--- config.mk ---
export PLATFORM = ihp-sg13g2
export DESIGN_NAME = conv_pool_engine
export DESIGN_NICKNAME = d
export VERILOG_FILES = /design/src/rtl/conv_pool_pkg.sv /design/src/rtl/conv_pool_engine_max_tree.sv /design/src/rtl/conv_pool_engine.sv
export SDC_FILE = /design/constraint.sdc
export NUM_CORES = 1
export LEC_CHECK = 0
export ABC_AREA = 1
export BUFFER_PORTS_ARGS = -buffer_cell sg13g2_buf_2
export CAP_MARGIN = 20
export CELL_PAD_IN_SITES_DETAIL_PLACEMENT = 1
export CELL_PAD_IN_SITES_GLOBAL_PLACEMENT = 1
export CORE_MARGIN = 20
export CORE_UTILIZATION = 35
export CTS_BUF_LIST = sg13g2_buf_8
export DETAILED_ROUTE_END_ITERATION = 7
export GPL_ROUTABILITY_DRIVEN = 0
export PLACE_DENSITY_LB_ADDON = 0.1
export SETUP_SLACK_MARGIN = 0.05
export SLEW_MARGIN = 20
export SYNTH_ARGS = -nofsm -noshare
export SYNTH_HDL_FRONTEND = slang
export SYNTH_SLANG_ARGS = --single-unit
export TNS_END_PERCENT = 50
--- constraint.sdc ---
create_clock -name clk_i -period 7.3 [get_ports clk_i]
set_input_delay 0.365 -clock clk_i [delete_from_list [all_inputs] [get_ports clk_i]]
set_output_delay 0.365 -clock clk_i [all_outputs]
set_load 0.005 [all_outputs]
--- src/rtl/conv_pool_pkg.sv ---
// Shared types and helpers for the binary-activation conv + max-pool engine.
package conv_pool_pkg;

  typedef enum logic [1:0] {
    IDLE,
    ACCUM,
    REDUCE,
    OUT
  } state_t;

  // Index width that never collapses to zero bits for a count of one.
  function automatic int idx_bits(input int n);
    return (n <= 1) ? 1 : $clog2(n);
  endfunction

  function automatic logic signed [31:0] sat_scale(
    input logic signed [31:0] v,
    input int                 shift,
    input int                 out_bits
  );
    logic signed [31:0] s;
    logic signed [31:0] hi;
    logic signed [31:0] lo;
    logic signed [31:0] r;
    s  = v >>> shift;
    hi = (32'sd1 <<< (out_bits - 1)) - 32'sd1;
    lo = -hi - 32'sd1;
    r  = s;
    if (s > hi) r = hi;
    if (s < lo) r = lo;
    return r;
  endfunction

endpackage

--- src/rtl/conv_pool_engine_max_tree.sv ---
// Signed max / argmax over COUNT packed values; lowest index wins ties.
module max_tree #(
  parameter int WIDTH    = 6,
  parameter int COUNT    = 9,
  parameter int IDX_BITS = 4
) (
  input  logic [COUNT*WIDTH-1:0] vals,
  output logic [WIDTH-1:0]       max_val,
  output logic [IDX_BITS-1:0]    max_idx
);

  always_comb begin
    max_val = vals[WIDTH-1:0];
    max_idx = '0;
    // Strict compare keeps the earlier index on equal values.
    for (int i = 1; i < COUNT; i++) begin
      if ($signed(vals[i*WIDTH +: WIDTH]) > $signed(max_val)) begin
        max_val = vals[i*WIDTH +: WIDTH];
        max_idx = IDX_BITS'(i);
      end
    end
  end

endmodule

--- src/rtl/conv_pool_engine.sv ---
// Binary-activation convolution over N_WIN windows followed by a
// scale/saturate/ReLU stage and a max-pool, delivered on valid/ready.
module conv_pool_engine
  import conv_pool_pkg::*;
#(
  parameter int N_WIN    = 9,
  parameter int K_TAPS   = 9,
  parameter int W_BITS   = 8,
  parameter int ACC_BITS = 12,
  parameter int OUT_BITS = 6,
  parameter int SHIFT    = 6
) (
  input  logic                       clk_i,
  input  logic                       rst,
  input  logic                       start_i,
  input  logic                       relu_en_i,
  input  logic [K_TAPS*W_BITS-1:0]   weight_i,
  output logic [idx_bits(K_TAPS)-1:0] tap_o,
  input  logic [N_WIN-1:0]           act_i,
  input  logic                       act_valid_i,
  output logic                       act_ready_o,
  output logic [OUT_BITS-1:0]        pool_o,
  output logic [idx_bits(N_WIN)-1:0] pool_win_o,
  output logic                       pool_valid_o,
  input  logic                       pool_ready_i,
  output logic                       busy_o
);

  localparam int TAP_BITS = idx_bits(K_TAPS);
  localparam int WIN_BITS = idx_bits(N_WIN);

  if (ACC_BITS < W_BITS + $clog2(K_TAPS)) begin : g_acc_chk
    $error("ACC_BITS too narrow for W_BITS and K_TAPS");
  end

  state_t state;
  state_t next;

  logic [TAP_BITS-1:0]        tap;
  logic signed [ACC_BITS-1:0] acc [N_WIN];
  logic signed [W_BITS-1:0]   wts [K_TAPS];
  logic                       relu;
  logic signed [W_BITS-1:0]   cur_w;
  logic                       last_tap;
  logic                       beat;
  logic                       take;

  logic [N_WIN*OUT_BITS-1:0] scaled;
  logic [OUT_BITS-1:0]       max_val;
  logic [WIN_BITS-1:0]       max_idx;

  assign tap_o    = tap;
  assign cur_w    = wts[tap];
  assign last_tap = (tap == TAP_BITS'(K_TAPS - 1));
  assign beat     = act_valid_i && act_ready_o;
  assign take     = (state == IDLE) && start_i;

  always_ff @(posedge clk_i or posedge rst) begin
    if (rst) state <= IDLE;
    else     state <= next;
  end

  always_comb begin
    next         = state;
    act_ready_o  = 1'b0;
    pool_valid_o = 1'b0;
    busy_o       = 1'b1;
    unique case (state)
      IDLE: begin
        busy_o = 1'b0;
        if (start_i) next = ACCUM;
      end
      ACCUM: begin
        act_ready_o = 1'b1;
        if (act_valid_i && last_tap) next = REDUCE;
      end
      REDUCE: next = OUT;
      OUT: begin
        pool_valid_o = 1'b1;
        if (pool_ready_i) next = IDLE;
      end
      default: next = IDLE;
    endcase
  end

  always_ff @(posedge clk_i or posedge rst) begin
    if (rst) begin
      tap        <= '0;
      relu       <= 1'b0;
      pool_o     <= '0;
      pool_win_o <= '0;
      for (int i = 0; i < N_WIN; i++) acc[i] <= '0;
      for (int t = 0; t < K_TAPS; t++) wts[t] <= '0;
    end else begin
      if (take) begin
        relu <= relu_en_i;
        tap  <= '0;
        for (int i = 0; i < N_WIN; i++) acc[i] <= '0;
        for (int t = 0; t < K_TAPS; t++)
          wts[t] <= weight_i[t*W_BITS +: W_BITS];
      end
      if (beat) begin
        for (int i = 0; i < N_WIN; i++)
          if (act_i[i]) acc[i] <= acc[i] + ACC_BITS'(cur_w);
        tap <= last_tap ? '0 : tap + TAP_BITS'(1);
      end
      if (state == REDUCE) begin
        pool_o     <= max_val;
        pool_win_o <= max_idx;
      end
    end
  end

  for (genvar i = 0; i < N_WIN; i++) begin : g_scale
    logic signed [31:0]         wide;
    logic signed [OUT_BITS-1:0] s;
    assign wide = {{(32-ACC_BITS){acc[i][ACC_BITS-1]}}, acc[i]};
    assign s    = OUT_BITS'(sat_scale(wide, SHIFT, OUT_BITS));
    assign scaled[i*OUT_BITS +: OUT_BITS] =
      (relu && s[OUT_BITS-1]) ? '0 : s;
  end

  max_tree #(
    .WIDTH   (OUT_BITS),
    .COUNT   (N_WIN),
    .IDX_BITS(WIN_BITS)
  ) u_max (
    .vals   (scaled),
    .max_val(max_val),
    .max_idx(max_idx)
  );

endmodule

==> impl_metrics.yaml, run 1 <==
routing:
  drc: 0
  totalWireLength_um: 51110
  dr.pass1.iters: 4
  vias: 11720
  vias_per_cell: 5.804
  drt_iter0_markers: 418
  final_antenna_net_count: 0
  wl_per_cell_um: 25.31
clock_tree:
  cts_max_level: 5
  clk_path_buf_depth: 3
  cts_hold_buf: 0
  postCtsSetupRepairBufs: 0
  cts_tree: "done"
  root_buffer: "buf_8"
  cts_made_buffers: 49
  path_clk_slew_ns: 0.03
  cts.sinks: 197
  cts_resized: 0
  worstSkewPairLatency_ns: 0.32
cells_and_area:
  postLayoutCellArea_mm2: 0.02635
  seqCellArea_mm2: 0.009651
  nets: 2103
  fill_cells: 5006
  diodes: 0
  areaGrowthSynthToFinish_pct: 8.647
  stdcell_count: 2019
  layout-drive-gt1-share: 0.1189
  multi_input_area_mm2: 0.01233
sta:
  drv_fanout: 1
  whs_ns: 0.2059
  fin_crit_sh: 0.7588
  fmax_mhz: 180.5
  finalSetupViolCount: 0
  finalHoldViolCount: 0
  fin_crit_ns: 5.539
  setup_tns_ns: 0
  slew_headroom: 0.8410
  finClkSkew_ns: 0.006843
  rsz0062_at_grt: "no"
  slew_violations: 0
  worst_pin_slew_ns: 0.3986
global_route:
  grt_pass1_vias: 12880
  busiest_layer: "Metal2"
  track_usage: 0.07276
  grtUsagemetal3: 0.1225
  use_metal4: 0.0003693
  grt_pass1_wl_um: 81140
  grt_antenna_before_repair: 0
  overflow: 0
  groute.layer.metal2.usage: 0.1730
  grt_max_degree: 17
critical_path:
  critPathArrivalTime_ns: 5.73
  crit_family: "simple AND/OR/NAND/NOR gates"
  worst_setup_path_start_kind: "flip-flop"
  worst_path_most_repeated_cell: "nand2_2"
  max_stage_delay_ns: 0.23
  path_buf_inv: 2
  slowest_stage: "o21ai_1"
  required_ns: 7.49
  path_max_fanout: 8
  critical_path_class: "flip-flop to flip-flop"
  worstSetupEndpointType: "flip-flop"
synth:
  synth_most_common_cell: "nand2_1"
  yosys_register_bits: 197
  synth_common_cells: "nand2_1 (261), a21oi_1 (236), inv_1 (233)"
  synth_cell_types: 30
  yosysTopAreaCellShare: 0.3979
  syn_nets: 1926
  syn_area_mm2: 0.02425
  avgSynthCellArea_um2: 13.19
  ys_seq_area_frac: 0.3979
  netlist_top_cells_area: "dfrbpq_1 (40%), a21oi_1 (8.8%), nand2_1 (7.8%), xnor2_1 (6.3%), nor2_1 (5.8%)"
  yosysTopAreaCell: "dfrbpq_1"
  synth_cells: 1839
  ys.flop_type: "dfrbpq_1"
  synth_warnings: 1
die:
  die_area_mm2: 0.09196
  initial_core_util: 0.3587
  die_x_um: 303.3
  ioPinCount: 104
  rows: 68
  tap_cells: 0
  fp.dieH_um: 303.3
  core_mm2: 0.06761
place:
  dpl_cell_area_mm2: 0.02517
  port_buffers: 103
  hpwlAfterDp_um: 41290
  place_inst: 1965
run_status:
  status: "finished with violations"
  violations: "fanout limit"
worst_hold_path:
  hp-class: "input port to flip-flop"
flow_run:
  maxCapViolCount: 0
[kinds of logic after synthesis]
family / share of synthesized area
simple gates: 0.2450
compound gates: 0.1497
buf+inv: 0.09366
flops: 0.3979
xor+xnor: 0.08079
mux: 0.03292
[path summary, 6_finish.rpt]
check | start | endpoint | slack (ns) | depth (start not counted)
setup reg to reg | relu | pool_win_o[0] | 1.76 | 70
hold / removal | pool_ready_i | state[0] | 0.21 | 2
min in group asynchronous | rst | wts[37] | 0.48 | 2
setup / recovery | relu | pool_win_o[0] | 1.76 | 70
hold reg to reg | pool_win_o[3] | pool_win_o[3] | 0.29 | 2
max in group asynchronous | rst | acc[78] | 5.73 | 6
[flip-flops by register name (all words and copies together), names as in the netlist]
signal / cells
wts: 72
tap_o: 4
state: 2
relu: 1
pool_win_o: 4
acc: 108
pool_o: 6
[final cells by class]
cell class	instances	share of cell area
clock inverters	5	0.001033
inverters	238	0.04964
clock buffers	49	0.04386
multi-input cells	1297	0.4680
flip-flops and latches	197	0.3662
repair buffers	233	0.07126
[routing by layer]
metal | vias to the layer above | wire length [µm]
Metal5 | - | 0
Metal4 | 0 | 289
Metal3 | 49 | 23550
Metal2 | 5306 | 27260
Metal1 | 6363 | -
[metrics by stage]
stage,setup WS [ns],utilization
floorplan,2.602,-
global route,1.025,0.3898
global placement,1.953,0.3723
finish,1.761,0.3898
CTS,1.713,0.3898
detailed placement,1.731,0.3723
[cell usage in the layout, fill, tap and decap left out, types with 5 or more instances in the layout]
cell and count:
nor3_1 6, a21o_1 6, nor2_2 10, xnor2_1 105, nand2b_2 5, nor2_1 194, mux2_1 44, nand2_1 261
a22oi_1 24, buf_2 103, o21ai_1 124, xor2_1 30, buf_1 130, nand3_1 117, nor2b_1 28, nand2b_1 33
buf_8 49, a21oi_1 236, nand2_2 65, inv_1 238, dfrbpq_1 197
Power of run 1 is not shown: default switching activity piles up to over one toggle a cycle in this logic, so the estimate is an artifact.
==> inputs of run 2 (changes only) <==
==> constraint.sdc (replaced) <==
create_clock -name clk_i -period 5.8 [get_ports clk_i]
set_input_delay 0.29 -clock clk_i [delete_from_list [all_inputs] [get_ports clk_i]]
set_output_delay 0.29 -clock clk_i [all_outputs]
set_load 0.005 [all_outputs]
==> run 2 against run 1 <==
Net effect:
- the run still ends with fanout limit unresolved
- non-clock buffer count up 43
- global-route usage hardly changed
- worst setup slack got worse by 1.3 ns
- first-iteration DRC count increased by 0.72%
- die area stayed put
- critical path type unchanged
==> impl_metrics.yaml, run 2 (synthesized netlist as in run 1, its figures left out) <==
run_status:
  status: "finished with violations"
  violations: "fanout limit"
sta:
  fin_crit_sh: 0.9178
  drv_fanout: 1
  finClkSkew_ns: 0.005303
  slew_violations: 0
  finalHoldViolCount: 0
  finalSetupViolCount: 0
  slew_headroom: 0.8249
  fmax_mhz: 187.9
  fin_crit_ns: 5.323
  worst_pin_slew_ns: 0.4390
cells_and_area:
  largest_registers: "acc x108, wts x72, pool_o x6"
  postLayoutCellArea_mm2: 0.02683
  nets: 2146
  areaGrowthSynthToFinish_pct: 10.62
  layout-drive-gt1-share: 0.1363
  layout_common_cells: "nand2_1 (250), inv_1 (237), a21oi_1 (227)"
  mostFrequentLayoutCell: "nand2_1"
  diodes: 0
  largest_reg_flops: 108
  regMostFlops: "acc"
critical_path:
  max_stage_delay_ns: 0.23
  worstSetupEndpointType: "flip-flop"
  required_ns: 6.00
  worst_setup_path_start_kind: "flip-flop"
  slowest_stage: "o21ai_1"
  critical_path_class: "flip-flop to flip-flop"
  critPathArrivalTime_ns: 5.52
  worst_path_most_repeated_cell: "nand2_2"
  path_max_fanout: 8
die:
  rows: 68
  core_mm2: 0.06761
  tap_cells: 0
  fp.dieH_um: 303.3
  ioPinCount: 104
  die_x_um: 303.3
  die_area_mm2: 0.09196
  initial_core_util: 0.3587
routing:
  wl_metal4_um: 451
  drt_iter0_markers: 421
  drt-metal2-wl_um: 27630
  drc: 0
  metal3_length_um: 23490
  totalWireLength_um: 51580
  vias_per_cell: 5.779
  top_layer_used: "Metal5"
  wl_per_cell_um: 25.01
  final_antenna_net_count: 0
  dr.pass1.iters: 4
  vias: 11920
clock_tree:
  path_clk_slew_ns: 0.03
  cts_hold_buf: 0
  cts.sinks: 197
  cts_max_level: 5
  worstSkewPairLatency_ns: 0.32
  root_buffer: "buf_8"
  cts_made_buffers: 49
  clk_path_buf_depth: 3
  cts_tree: "done"
global_route:
  grt_pass1_wl_um: 81460
  grt_max_degree: 17
  overflow: 0
  grt_pass1_vias: 12850
  track_usage: 0.07289
  grt_antenna_before_repair: 0
place:
  port_buffers: 103
  hpwlAfterDp_um: 41260
  dpl_cell_area_mm2: 0.02519
worst_hold_path:
  hp-class: "input port to flip-flop"
flow_run:
  maxCapViolCount: 0
==> run 2: cell types whose count changed in the layout (fill, tap and decap cells not counted), moves of 3 or more <==
cell and delta:
nand2_2 +11, dfrbpq_1 -3, dfrbpq_2 +3, a21oi_1 -9, nor2_2 +7, buf_1 +35, buf_2 +6, nor2_1 -7
nand2_1 -11, a21oi_2 +9
==> run 2: final cells by class <==
cell class / instances / area (µm²)
Fill cell: 4985 / 40780
Clock inverter: 5 / 27.22
Clock buffer: 49 / 1156
Inverter: 238 / 1310
Timing Repair Buffer: 276 / 2224
Multi-Input combinational cell: 1297 / 12460
Sequential cell: 197 / 9656
==> run 2: path summary, 6_finish.rpt <==
kind / from / depth (start not counted) / endpoint / slack [ns]
min in group asynchronous: rst / 2 / wts[53] / 0.27
max in group asynchronous: rst / 7 / acc[107] / 4.30
hold reg to reg: pool_win_o[3] / 2 / pool_win_o[3] / 0.29
hold / removal: pool_ready_i / 2 / state[0] / 0.13
setup reg to reg: relu / 62 / pool_o[4] / 0.48
setup / recovery: relu / 62 / pool_o[4] / 0.48
==> run 2: layer usage <==
layer,vias to the layer above,track usage
Metal4,2,0
Metal1,6458,-
Metal2,5373,0.1727
Metal5,-,0
Metal3,83,0.1234
==> run 2: timing repair <==
action                     CTS  global route
gates resized for setup      0            35
setup buffers                0            40
setup endpoints to repair    0             9
==> run 2: through the flow <==
stage | hold WS [ns] | std cells | setup slack [ns] | setup TNS, ns | util
2_1_floorplan | 0.2718 | 1839 | 1.102 | 0 | -
3_3_place_gp | 0.2825 | 1968 | 0.4770 | 0 | 0.3726
3_5_place_dp | 0.2853 | 1968 | 0.3250 | 0 | 0.3726
4_1_cts | 0.08008 | 2022 | 0.3026 | 0 | 0.3901
5_1_grt | 0.08259 | 2062 | -0.08780 | -0.3817 | 0.3968
6_report | 0.1264 | 2062 | 0.4767 | 0 | 0.3968
==> run 2: critical path: cells and delay by family, from the launching register on <==
kind,cells,cell delay (ns)
buf+inv,6,0.53
compound gates,7,0.97
flops,1,0.21
simple gates,49,3.48
Power of run 2 is left out for the same reason.
==> inputs of run 3 (changes only) <==
--- a/config.mk
+++ b/config.mk
@@ -16,7 +16,8 @@
 export DETAILED_ROUTE_END_ITERATION = 7
 export GPL_ROUTABILITY_DRIVEN = 0
 export PLACE_DENSITY_LB_ADDON = 0.1
-export SETUP_SLACK_MARGIN = 0.05
+export RECOVER_POWER = 25
+export SETUP_SLACK_MARGIN = 0.3
 export SLEW_MARGIN = 20
 export SYNTH_ARGS = -nofsm -noshare
 export SYNTH_HDL_FRONTEND = slang
==> run 3 against run 2 <==
Net effect:
- the flow still finishes with violations (fanout limit)
- highest routed layer unchanged
- clock-buffer cell count did not move
- sequential cell count did not move
- critical path depth is 1 lower
- non-clock buffer count grew 11
- die area unchanged
- critical endpoint is now pool_o[0]
==> impl_metrics.yaml, run 3 (synthesized netlist as in run 1, its figures left out) <==
global_route:
  grt_antenna_before_repair: 0
  grt_pass1_wl_um: 81460
  track_usage: 0.07289
  overflow: 0
  grt_max_degree: 17
  grt_pass1_vias: 12850
critical_path:
  path_max_fanout: 8
  path_buf_inv: 7
  crit_family: "simple AND/OR/NAND/NOR gates"
  max_stage_delay_ns: 0.22
  worstSetupEndpointType: "flip-flop"
  worst_path_most_repeated_cell: "nand2_2"
  worst_setup_path_start_kind: "flip-flop"
  r2r_slack_ns: 0.45
  critical_path_class: "flip-flop to flip-flop"
  slowest_stage: "dfrbpq_2"
  required_ns: 6.00
  critPathArrivalTime_ns: 5.55
run_status:
  status: "finished with violations"
  violations: "fanout limit"
routing:
  totalWireLength_um: 51680
  dr.pass1.iters: 4
  drt_iter0_markers: 471
  metal3_length_um: 23620
  wl_per_cell_um: 24.93
  vias_per_cell: 5.771
  vias: 11960
  wl_metal4_um: 520
  drt-metal2-wl_um: 27540
  drc: 0
  final_antenna_net_count: 0
cells_and_area:
  largest_reg_flops: 108
  mostFrequentLayoutCell: "nand2_1"
  layout-drive-gt1-share: 0.1356
  largest_registers: "acc x108, wts x72, pool_o x6"
  diodes: 0
  nets: 2157
  areaGrowthSynthToFinish_pct: 11.09
  layout_common_cells: "nand2_1 (244), inv_1 (237), a21oi_1 (227)"
  postLayoutCellArea_mm2: 0.02695
  regMostFlops: "acc"
place:
  dp_slack_ns: 0.3250
  port_buffers: 103
  dpl_cell_area_mm2: 0.02519
  hpwlAfterDp_um: 41260
clock_tree:
  cts_hold_buf: 0
  cts_max_level: 5
  cts_made_buffers: 49
  worstSkewPairLatency_ns: 0.32
  root_buffer: "buf_8"
  clk_path_buf_depth: 3
  cts_tree: "done"
  path_clk_slew_ns: 0.03
  cts.sinks: 197
sta:
  drv_fanout: 1
  rsz0062_at_grt: "yes"
  worst_pin_slew_ns: 0.4350
  finalHoldViolCount: 0
  fin_crit_ns: 5.348
  slew_violations: 0
  finClkSkew_ns: 0.005249
  slew_headroom: 0.8265
  finalSetupViolCount: 0
  fmax_mhz: 187.0
  setup_ws_ns: 0.4521
  fin_crit_sh: 0.9220
die:
  die_x_um: 303.3
  ioPinCount: 104
  tap_cells: 0
  initial_core_util: 0.3587
  rows: 68
  die_area_mm2: 0.09196
  fp.dieH_um: 303.3
  core_mm2: 0.06761
flow_run:
  maxCapViolCount: 0
worst_hold_path:
  hp-class: "input port to flip-flop"
## run 3: cell count changes in the layout (fill, tap and decap cells not counted)
cell	delta
buf_1	+22
buf_2	-12
buf_8	+1
nand2_1	-6
nand2_2	+6
nor2_1	-5
nor2_2	+5
## run 3: worst register-to-register path: cells and delay by family, from the launching register on
kind	cells	stage delay [ns]
simple gates	46	3.31
buf+inv	7	0.67
flops	1	0.22
compound gates	8	1.04
## run 3: per-stage QoR
| stage | utilization | hold slack [ns] | TNS (ns) | std cells |
|---|---|---|---|---|
| floorplan | - | 0.2718 | 0 | 1839 |
| global placement | 0.3726 | 0.2825 | 0 | 1968 |
| detailed placement | 0.3726 | 0.2853 | 0 | 1968 |
| CTS | 0.3901 | 0.08008 | 0 | 2022 |
| global route | 0.3985 | 0.08259 | -0.6092 | 2073 |
| finish | 0.3985 | 0.1264 | 0 | 2073 |
## run 3: layer usage
metal / global-route usage / part of all wire / up-vias
Metal5: 0 / 0.000077 / -
Metal4: 0 / 0.010 / 2
Metal3: 0.1234 / 0.46 / 84
Metal2: 0.1727 / 0.53 / 5397
Metal1: - / - / 6480
## run 3: final cells by class
| type | count | area (µm²) |
|---|---|---|
| flip-flops and latches | 197 | 9656 |
| inverters | 238 | 1310 |
| repair buffers | 287 | 2299 |
| clock buffers | 49 | 1156 |
| clock inverters | 5 | 27.22 |
| fillers | 4990 | 40670 |
| multi-input cells | 1297 | 12500 |
## run 3: final timing paths
check                               from  depth (start not counted)             to
hold reg to reg            pool_win_o[3]                          2  pool_win_o[3]
setup / recovery                    relu                         61      pool_o[0]
max in group asynchronous            rst                          7       acc[107]
min in group asynchronous            rst                          2        wts[53]
hold / removal              pool_ready_i                          2       state[0]
setup reg to reg                    relu                         61      pool_o[0]
## run 3: timing repair
action                                  4_1_cts  5_1_grt
endpoints found under the setup margin        0        9
gates resized for setup                       0       48
setup buffers                                 0       51
Power of run 3 is left out for the same reason.
